===== config.mk =====
export PLATFORM = ihp-sg13g2
export DESIGN_NAME = expr_vector_sequencer
export DESIGN_NICKNAME = d
export VERILOG_FILES = /design/src/rtl/expr_vector_sequencer.sv
export SDC_FILE = /design/constraint.sdc
export NUM_CORES = 1
export LEC_CHECK = 0
export ABC_AREA = 1
export BUFFER_PORTS_ARGS = -buffer_cell sg13g2_buf_4
export CORE_MARGIN = 17
export CORE_UTILIZATION = 45
export DETAILED_ROUTE_END_ITERATION = 12
export PLACE_DENSITY = 0.68
export SLEW_MARGIN = 20
export SYNTH_ARGS = -nofsm -noshare
export SYNTH_HDL_FRONTEND = slang
export SYNTH_SLANG_ARGS = --single-unit

===== constraint.sdc =====
create_clock -name clk -period 2.38 [get_ports clk]
set_input_delay 0.238 -clock clk [delete_from_list [all_inputs] [get_ports clk]]
set_output_delay 0.238 -clock clk [all_outputs]
set_load 0.1 [all_outputs]

===== src/rtl/expr_vector_sequencer.sv =====
`default_nettype none
// ============================================================================
// Module      : expr_vector_sequencer
// Description : Sweeps all eight {a1,a2,a3} vectors into the expression block
//               b = (a1|a2)&(a2&a3), checks b against a golden model and
//               reports per-vector mismatches, an error count and a verdict.
// Revision    : 1.0 - initial release
// ============================================================================
module expr_vector_sequencer #(
   parameter int HOLD_CYCLES = 2
) (
   input  logic       clk,
   input  logic       rst_n,
   input  logic       start,
   input  logic       b,
   output logic       a1,
   output logic       a2,
   output logic       a3,
   output logic [2:0] vec_idx,
   output logic       busy,
   output logic       mismatch,
   output logic [3:0] err_count,
   output logic       done,
   output logic       pass
);

   localparam logic [1:0] c_IDLE  = 2'd0;
   localparam logic [1:0] c_APPLY = 2'd1;
   localparam logic [1:0] c_CHECK = 2'd2;
   localparam logic [1:0] c_DONE  = 2'd3;

   // HOLD_CYCLES is at most 256, so the reload value always fits in 8 bits.
   localparam logic [7:0] c_RELOAD = 8'(HOLD_CYCLES - 1);

   logic [1:0] r_state;
   logic [7:0] r_cnt;
   logic [2:0] r_vec;
   logic       r_busy;
   logic       r_mismatch;
   logic [3:0] r_err;
   logic       r_done;
   logic       r_pass;

   logic       w_expected;
   logic       w_fail;
   logic [3:0] w_err_next;

   always_comb begin
      w_expected = (r_vec[2] | r_vec[1]) & (r_vec[1] & r_vec[0]);
      w_fail     = (b != w_expected);
      w_err_next = r_err + {3'b000, w_fail};
   end

   always_ff @(posedge clk) begin
      if (!rst_n) begin
         r_state    <= c_IDLE;
         r_cnt      <= 8'd0;
         r_vec      <= 3'd0;
         r_busy     <= 1'b0;
         r_mismatch <= 1'b0;
         r_err      <= 4'd0;
         r_done     <= 1'b0;
         r_pass     <= 1'b0;
      end else begin
         r_mismatch <= 1'b0;
         case (r_state)
            c_IDLE, c_DONE: begin
               if (start) begin
                  r_state <= c_APPLY;
                  r_vec   <= 3'd0;
                  r_err   <= 4'd0;
                  r_done  <= 1'b0;
                  r_pass  <= 1'b0;
                  r_busy  <= 1'b1;
                  r_cnt   <= c_RELOAD;
               end
            end
            c_APPLY: begin
               if (r_cnt != 8'd0) begin
                  r_cnt <= r_cnt - 8'd1;
               end else begin
                  r_state <= c_CHECK;
               end
            end
            c_CHECK: begin
               if (w_fail) begin
                  r_err      <= w_err_next;
                  r_mismatch <= 1'b1;
               end
               if (r_vec != 3'd7) begin
                  r_vec   <= r_vec + 3'd1;
                  r_cnt   <= c_RELOAD;
                  r_state <= c_APPLY;
               end else begin
                  // Verdict uses the count including this last vector's result.
                  r_state <= c_DONE;
                  r_busy  <= 1'b0;
                  r_done  <= 1'b1;
                  r_pass  <= (w_err_next == 4'd0);
                  r_vec   <= 3'd0;
               end
            end
            default: r_state <= c_IDLE;
         endcase
      end
   end

   assign a1        = r_vec[2];
   assign a2        = r_vec[1];
   assign a3        = r_vec[0];
   assign vec_idx   = r_vec;
   assign busy      = r_busy;
   assign mismatch  = r_mismatch;
   assign err_count = r_err;
   assign done      = r_done;
   assign pass      = r_pass;

endmodule
`default_nettype wire


==> results.py, run 1 <==
metrics = {
    "synth": {
        "ys_types": 22,
        "syn_avg_cell_area_um2": 15.0,
        "ys_ff_latch": 21,
        "yosysSeqAreaShare_pct": 51.1,
        "yosys_warnings": 1,
        "syn_area_mm2": 0.00201,
        "synthCells": 134,
    },
    "sta": {
        "fin_crit_sh_pct": 53.9,
        "setup_tns_ns": 0,
        "finClkSkew_ns": 0.00922,
        "holdWs_ns": 0.215,
        "final_max_slew_viol_count": 0,
        "finalCriticalPeriod_ns": 1.28,
        "slew_headroom_pct": 91.4,
        "finalHoldViolCount": 0,
        "drv_fanout": 0,
        "rsz0062_at_grt": "false",
        "fmax_mhz": 780,
        "setup_ws_ns": 1.10,
        "setup_viol": 0,
        "worst_slew_pin_slew_ns": 0.215,
    },
    "worst_setup_path": {
        "cp_max_fo": 7,
        "worstSetupStartpoint": "r_cnt[0]",
        "startpoint_type": "register",
        "r2r_start": "r_cnt[0]",
        "reg2regPathDepth": 7,
        "rrSetupSlack_ns": 1.10,
        "arrival_ns": 1.35,
        "end_kind": "register",
        "endpoint": "r_cnt[3]",
        "crit_type": "register to register",
        "required_ns": 2.45,
        "r2r-end": "r_cnt[3]",
    },
    "die": {
        "row_count": 17,
        "die_h_um": 101,
        "tap_cells": 0,
        "coreArea_mm2": 0.00426,
        "start_util_pct": 47.3,
        "dieWidth_um": 101,
        "dieArea_mm2": 0.0102,
        "num_io_pins": 18,
    },
    "clock_tree": {
        "cts_made_buffers": 5,
        "post_cts.repair.setup_buffers": 0,
        "postCtsHoldBufs": 0,
        "cts_root_buf": "buf_2",
        "cts_tree": "built",
        "cts.sinks": 21,
        "cts_resized": 0,
        "htree_levels": 2,
        "cts.clk_slew.worst_paths_ns": 0.07,
        "clock_path_buffers": 2,
        "clk_latency_ns": 0.20,
    },
    "finish": {
        "finalInstanceArea_mm2": 0.00244,
        "diodes": 0,
        "num-nets-final": 178,
        "fin_util_pct": 57.2,
        "drive_gt1_share_pct": 18.3,
        "n_fill_cell": 244,
        "area_growth_pct": 21.1,
        "final_cells": 175,
    },
    "route": {
        "ant_nets": 0,
        "post_drt_via_cell_ratio": 5.15,
        "drt_first_iter_violations": 78,
        "wl_per_cell_um": 18.4,
        "drt_wl_total_um": 3220,
        "drt-metal2-wl_um": 1830,
        "dr_wl_metal3_um": 1320,
        "drt_drc_violations_left": 0,
        "first_pass_iters": 4,
        "vias": 901,
        "routed-wl-metal4_um": 72,
    },
    "global_routing": {
        "grt-ovfl-total": 0,
        "grt_pass1_vias": 883,
        "antenna_found_initial": 0,
        "grt_start_max_net_pins": 9,
        "grt_use_total_pct": 4.88,
        "grt_pass1_wl_um": 5560,
    },
    "worst_hold_path": {
        "min_path_type": "input port to register",
    },
    "place": {
        "place_ws_ns": 1.13,
        "routabilityCongestion": 0.483,
        "dpl.hpwl_um": 2540,
        "placed_cells": 167,
        "port_buffers": 17,
        "place_area_mm2": 0.00238,
    },
    "pwr": {
        "power_density_mw_per_mm2": 370,
        "power.leakage_nw": 123,
        "vdd_drop_max_v": 0.00240,
        "total_power_mw": 0.902,
    },
    "status": {
        "status": "finished clean",
    },
    "run": {
        "cap_violations": 0,
    },
}
-- kinds of logic (layout without fill, tap and decap cells) --
family,Yosys count,count (layout),synth area share (%)
AND/OR/NAND/NOR,56,56,23.7
AO/OA/AOI/OAI,27,27,13.8
buffers and inverters,23,44,6.67
flip-flops,21,21,51.1
XOR/XNOR,6,6,4.33
other,1,21,0.361
-- final cells by class --
type                    count  area [µm²]  area share (%)
flip-flops and latches     21        1030            42.2
multi-input cells          89         842            34.5
repair buffers             18         254            10.4
tie cells                  21         152            6.25
inverters                  18        98.0            4.02
clock buffers               5        45.4            1.86
clock inverters             3        16.3           0.670
-- Yosys cell counts (all sizes together) --
master,instances,area (µm²)
nand3,6,54.4
nor2b,3,27.2
nand2b,4,36.3
nor3,4,43.5
and2,1,9.07
a21oi,20,214
tiehi,1,7.26
xnor2,5,72.6
dfrbpq,21,1030
buf,5,36.3
nor2,8,61.7
nand2,25,189
nor4,2,21.8
nand3b,1,12.7
inv,18,98.0
xor2,1,14.5
o21ai,7,63.5
nand4,2,21.8
-- how the worst min path moves through the flow --
stage / start / end / cells after the start
floorplan: r_cnt[7] / r_cnt[7] / 2
global placement: r_cnt[7] / r_cnt[7] / 2
detailed placement: r_cnt[7] / r_cnt[7] / 2
CTS: rst_n / r_cnt[0] / 3
global route: rst_n / err_count[0] / 3
finish: rst_n / r_cnt[0] / 3
-- where the power goes --
| group | internal [mW] | switching (mW) |
|---|---|---|
| logic | 0.0750 | 0.159 |
| clock network | 0.0458 | 0.0767 |
| registers | 0.525 | 0.0208 |
-- cell usage in the layout (no fill, tap or decap) --
master	n
nand3_1	6
tiehi	21
buf_2	5
nor2_1	7
o21ai_1	7
nor2_2	1
nand2_1	23
nand3b_1	1
buf_4	17
nand2b_1	4
dfrbpq_1	21
inv_1	21
xor2_1	1
nor2b_1	3
buf_1	1
nor3_1	3
a21oi_1	14
nand4_1	2
nand2_2	2
nor4_1	2
and2_1	1
a21oi_2	6
xnor2_1	5
nor3_2	1
-- state kept, by name (all words and copies together), names as in the netlist --
signal     count
mismatch       1
pass           1
err_count      4
done           1
r_state        2
r_cnt          8
busy           1
vec_idx        3
-- critical path, stage by stage (launching register included) --
cell      delay, ns
dfrbpq_1       0.22
nor2_2         0.10
nand3_1        0.22
nor3_2         0.19
nand4_1        0.15
nand2_2        0.11
nand2_1        0.10
a21oi_2        0.07
-- layer usage --
| metal | share of wire [%] | GRT usage (%) |
|---|---|---|
| Metal3 | 41 | 6.84 |
| Metal5 | 0 | 0 |
| Metal4 | 2.2 | 0 |
| Metal2 | 57 | 13.6 |
(Power assumes the default switching activity.)
==> run 2, diff against run 1 <==
- PLACE_DENSITY: 0.68 -> 0.7
- clock period: 2.38 -> 1.1 ns (I/O delays scaled with it)
==> run 2 against run 1 <==
  * Final cell count rose by 15%
  * Critical path depth unchanged
  * First-iteration DRC count down 13%
  * Register-to-register slack worse by 1.1 ns
  * Worst setup slack worse by 1.1 ns
  * Design area up 10%
==> results.py, run 2 (synthesis gave the netlist of run 1 again) <==
metrics = {
    "finish": {
        "area_growth_pct": 33.6,
        "finalInstanceArea_mm2": 0.00269,
        "final_common_cell": "buf_1",
        "final_cell_mix": "buf_1 (27), tiehi (21), inv_1 (19), nand2_1 (18), buf_4 (17)",
        "num-nets-final": 204,
        "diodes": 0,
        "largest_register": "r_cnt",
        "drive_gt1_share_pct": 26.4,
        "largest_register_ffs": 8,
    },
    "worst_setup_path": {
        "crit_chain": "nor2_2, nand3_1, nor3_2, nand4_1, nand2_2, nand2_1, a21oi_2",
        "path_buf_inv": 0,
        "startpoint_type": "register",
        "r2r-end": "r_cnt[4]",
        "cp_max_fo": 7,
        "required_ns": 1.18,
        "r2r_start": "r_cnt[1]",
        "end_kind": "register",
        "slowest_stage": "dfrbpq_2",
        "arrival_ns": 1.16,
        "reg2regPathDepth": 7,
        "cp_top_family": "simple AND/OR/NAND/NOR gates",
        "crit_type": "register to register",
        "rrSetupSlack_ns": 0.02,
        "cpPeakStageDelay_ns": 0.20,
    },
    "place": {
        "port_buffers": 17,
        "routabilityCongestion": 0.496,
        "place_area_mm2": 0.00247,
        "dpl.hpwl_um": 2590,
        "place_ws_ns": 0.0247,
    },
    "clock_tree": {
        "cts.sinks": 21,
        "cts_made_buffers": 5,
        "cts.clk_slew.worst_paths_ns": 0.07,
        "postCtsHoldBufs": 0,
        "cts_root_buf": "buf_2",
        "cts_tree": "built",
        "htree_levels": 2,
        "clk_latency_ns": 0.20,
        "clock_path_buffers": 2,
    },
    "die": {
        "coreArea_mm2": 0.00426,
        "num_io_pins": 18,
        "dieArea_mm2": 0.0102,
        "start_util_pct": 47.3,
        "tap_cells": 0,
        "dieWidth_um": 101,
        "die_h_um": 101,
        "row_count": 17,
    },
    "sta": {
        "setup_viol": 0,
        "rsz0062_at_grt": "true",
        "fin_crit_sh_pct": 98.3,
        "finalCriticalPeriod_ns": 1.08,
        "finalHoldViolCount": 0,
        "final_max_slew_viol_count": 0,
        "setup_ws_ns": 0.0192,
        "slew_headroom_pct": 92.3,
        "setup_tns_ns": 0,
        "drv_fanout": 0,
        "fmax_mhz": 925,
        "finClkSkew_ns": 0.00790,
        "worst_slew_pin_slew_ns": 0.192,
    },
    "route": {
        "drt_drc_violations_left": 0,
        "wl_per_cell_um": 17.7,
        "drt_wl_total_um": 3570,
        "vias": 1012,
        "first_pass_iters": 4,
        "ant_nets": 0,
        "post_drt_via_cell_ratio": 5.03,
        "drt_first_iter_violations": 68,
    },
    "worst_hold_path": {
        "hold_end": "vec_idx[0]",
        "hp-start": "rst_n",
        "min_path_type": "input port to register",
        "hold_depth": 3,
    },
    "global_routing": {
        "grt.metal2_usage_pct": 13.3,
        "gr-usage-metal3_pct": 7.22,
        "use_metal4_pct": 0,
        "grt-busiest-layer": "Metal2",
        "grt_start_max_net_pins": 9,
        "antenna_found_initial": 0,
        "grt_pass1_wl_um": 5590,
        "grt_use_total_pct": 4.91,
        "grt-ovfl-total": 0,
        "grt_pass1_vias": 961,
    },
    "pwr": {
        "power.leakage_nw": 111,
        "pwr-share-comb_pct": 29.9,
        "power_frac_seq_pct": 57.1,
        "vdd_drop_max_v": 0.00627,
        "power_density_mw_per_mm2": 770,
        "internal-power_mw": 1.46,
        "total_power_mw": 2.07,
        "p_sw_share_pct": 29.4,
        "power_frac_clock_pct": 13.0,
        "switching_power_mw": 0.610,
    },
    "run": {
        "cap_violations": 0,
    },
    "status": {
        "status": "finished clean",
    },
}
[run 2: cell count changes in the layout (fill, tap and decap cells not counted), moves of 2 or more]
cell / delta
inv_1: -2
nor2_1: -5
nand2_1: -5
nand2_2: +5
inv_2: +2
dfrbpq_1: -6
nor2_2: +5
buf_1: +26
dfrbpq_2: +6
[run 2: tightest hold or removal path: stages]
cell and delay (ns):
buf_4 0.08, o21ai_1 0.04, a21oi_1 0.03
[run 2: power by group through the flow]
stage | combinational (mW) | clock [mW] | sequential [mW]
4_1_cts | 0.547 | 0.279 | 1.18
2_1_floorplan | 0.331 | 0 | 1.26
3_5_place_dp | 0.540 | 0 | 1.20
6_report | 0.618 | 0.270 | 1.18
3_3_place_gp | 0.527 | 0 | 1.20
5_1_grt | 0.683 | 0.308 | 1.19
[run 2: worst max path at each step]
stage	end	slack (ns)	startpoint	cells after the start
after floorplan	err_count[3]	-0.13	vec_idx[0]	7
after global placement	err_count[3]	0.05	vec_idx[0]	7
after detailed placement	err_count[3]	0.02	vec_idx[0]	7
after CTS	err_count[3]	0.005	vec_idx[0]	7
after global routing	r_cnt[3]	-0.06	r_cnt[1]	7
final	r_cnt[4]	0.02	r_cnt[1]	7
[run 2: what timing repair did]
| action | 4_1_cts | 5_1_grt |
|---|---|---|
| setup buffers | 0 | 13 |
| setup endpoints to repair | 2 | 17 |
| pin swaps | 0 | 8 |
| gates resized for setup | 2 | 16 |
[run 2: per-stage QoR]
step                      cells  hold WS [ns]  utilization [%]
after floorplan             154         0.272                -
after global placement      180         0.292             58.1
after detailed placement    180         0.293             58.1
after CTS                   188        0.0915             59.8
after global routing        201        0.0816             63.2
final                       201        0.0939             63.2
[run 2: cell type report]
type	instances	area (µm²)
Clock buffer	5	45.4
Clock inverter	3	16.3
Fill cell	238	1570
Inverter	18	102
Multi-Input combinational cell	89	891
Sequential cell	21	1040
Tie cell	21	152
Timing Repair Buffer	44	443
[run 2: per-layer routing]
layer	up-vias	wire length [µm]
Metal5	-	9
Metal4	2	102
Metal3	25	1380
Metal2	424	2070
Metal1	561	-
==> run 3, diff against run 2 <==
- SETUP_SLACK_MARGIN: unset -> 0.4
==> run 3 against run 2 <==
  * The flow now finishes with violations (negative setup slack)
  * Critical path depth stayed put
  * Power is 12% higher
  * Clock skew is 0.0028 ns lower
  * Sequential share of layout area is 6.6 points lower
  * First-iteration DRC count is 37% lower
  * Combinational power is 38% higher
  * Non-clock buffer count is 12 higher
  * Final cell count is 6.0% higher
==> results.py, run 3 (synthesis gave the netlist of run 1 again) <==
metrics = {
    "global_routing": {
        "grt_pass1_wl_um": 6490,
        "grt-ovfl-total": 0,
        "grt_pass1_vias": 1050,
        "grt_use_total_pct": 5.94,
        "grt_start_max_net_pins": 9,
        "antenna_found_initial": 0,
    },
    "sta": {
        "fmax_mhz": 898,
        "setup_viol": 1,
        "finClkSkew_ns": 0.00509,
        "final_max_slew_viol_count": 0,
        "fin_crit_sh_pct": 101,
        "finalHoldViolCount": 0,
        "setup_tns_ns": -0.0133,
        "setup_ws_ns": -0.0133,
        "drv_fanout": 0,
        "worst_slew_pin_slew_ns": 0.223,
        "slew_headroom_pct": 91.1,
        "finalCriticalPeriod_ns": 1.11,
        "rsz0062_at_grt": "true",
    },
    "route": {
        "drt_drc_violations_left": 0,
        "post_drt_via_cell_ratio": 5.32,
        "first_pass_iters": 4,
        "routed-wl-metal4_um": 190,
        "wl_per_cell_um": 22.4,
        "drt-metal2-wl_um": 2760,
        "dr_wl_metal3_um": 1810,
        "drt_first_iter_violations": 43,
        "ant_nets": 0,
        "drt_wl_total_um": 4770,
        "vias": 1133,
    },
    "die": {
        "start_util_pct": 47.3,
        "coreArea_mm2": 0.00426,
        "dieArea_mm2": 0.0102,
        "dieWidth_um": 101,
        "row_count": 17,
        "num_io_pins": 18,
        "tap_cells": 0,
        "die_h_um": 101,
    },
    "clock_tree": {
        "cts.sinks": 21,
        "clk_latency_ns": 0.20,
        "postCtsHoldBufs": 0,
        "cts_made_buffers": 5,
        "htree_levels": 2,
        "cts.clk_slew.worst_paths_ns": 0.07,
        "clock_path_buffers": 2,
        "cts_root_buf": "buf_2",
        "cts_tree": "built",
    },
    "pwr": {
        "switching_power_mw": 0.707,
        "power.leakage_nw": 93.3,
        "power_frac_clock_pct": 11.9,
        "internal-power_mw": 1.62,
        "power_density_mw_per_mm2": 706,
        "p_sw_share_pct": 30.3,
        "vdd_drop_max_v": 0.00621,
        "pwr-share-comb_pct": 36.6,
        "power_frac_seq_pct": 51.5,
    },
    "worst_setup_path": {
        "worstSetupStartpoint": "vec_idx[1]",
        "reg2regPathDepth": 7,
        "end_kind": "register",
        "startpoint_type": "register",
        "crit_type": "register to register",
        "cp_max_fo": 3,
        "required_ns": 1.17,
        "r2r_start": "vec_idx[1]",
        "arrival_ns": 1.19,
    },
    "finish": {
        "final_cells": 213,
        "area_growth_pct": 64.0,
        "largest_register": "r_cnt",
        "finalInstanceArea_mm2": 0.00330,
        "largest_register_ffs": 8,
        "final_common_cell": "buf_1",
        "num-nets-final": 216,
        "n_fill_cell": 180,
        "final_cell_mix": "buf_1 (29), tiehi (21), dfrbpq_2 (17), nand2_1 (13), a21oi_2 (13)",
        "drive_gt1_share_pct": 44.6,
        "diodes": 0,
    },
    "place": {
        "routabilityCongestion": 0.485,
        "place_area_mm2": 0.00248,
        "place_ws_ns": 0.0597,
        "placed_cells": 174,
        "port_buffers": 17,
        "dpl.hpwl_um": 2560,
    },
    "worst_hold_path": {
        "hp-start": "rst_n",
        "min_path_type": "input port to register",
        "hold_depth": 3,
    },
    "status": {
        "violations": "negative setup slack",
        "status": "complete, but fails checks",
    },
    "run": {
        "cap_violations": 0,
    },
}
run 3: changes by cell type in the layout (fill, tap and decap cells not counted), moves of 2 or more:
cell / delta
nand2_1: -5
a21oi_2: +7
buf_16: +9
buf_2: +5
dfrbpq_1: -11
buf_1: +2
buf_8: +10
inv_1: -7
dfrbpq_2: +11
nand2_2: +5
buf_4: -14
inv_2: +6
a21oi_1: -7
run 3: final timing paths:
check	to	slack, ns
setup / recovery	err_count[3]	-0.01
hold / removal	mismatch	0.11
setup reg to reg	err_count[3]	-0.01
hold reg to reg	r_cnt[7]	0.32
run 3: per-layer routing:
metal   track usage [%]  vias to the layer above  part of all wire (%)
Metal3             8.26                       38                    38
Metal5                0                        -                     0
Metal1                -                      583                     -
Metal2             16.6                      512                    58
Metal4           0.0951                        0                   4.0
run 3: critical path: stages, from the launching register on:
cell and delay, ns:
dfrbpq_2 0.23, nand2_2 0.09, xnor2_1 0.12, nand3_1 0.15, nor2b_2 0.10, xor2_1 0.15
nand2_1 0.08, a21oi_1 0.08
run 3: stage by stage:
stage               hold slack (ns)  util (%)  power (mW)
floorplan                     0.272         -        1.63
global placement              0.290      58.3        1.75
detailed placement            0.293      58.3        1.76
CTS                          0.0760      69.6        2.18
global route                 0.0910      77.5        2.45
finish                        0.109      77.5        2.33
run 3: repair_timing:
item | in CTS | in global routing
pin swaps | 10 | 16
endpoints found under the setup margin | 34 | 35
resized for setup | 42 | 35
setup buffers | 19 | 12
gates cloned | 0 | 0
run 3: final cells by class:
cell class / count / area (µm²) / share of cell area, %
Multi-Input combinational cell: 89 / 965 / 29.2
Timing Repair Buffer: 56 / 943 / 28.6
Clock inverter: 3 / 16.3 / 0.495
Sequential cell: 21 / 1060 / 32.1
Inverter: 18 / 118 / 3.57
Clock buffer: 5 / 45.4 / 1.37
Tie cell: 21 / 152 / 4.62
run 3: power groups by stage:
stage | Clock [mW] | Sequential, mW | Combinational [mW]
2_1_floorplan | 0 | 1.27 | 0.357
3_3_place_gp | 0 | 1.21 | 0.543
3_5_place_dp | 0 | 1.21 | 0.549
4_1_cts | 0.287 | 1.19 | 0.707
5_1_grt | 0.323 | 1.20 | 0.922
6_report | 0.277 | 1.20 | 0.854
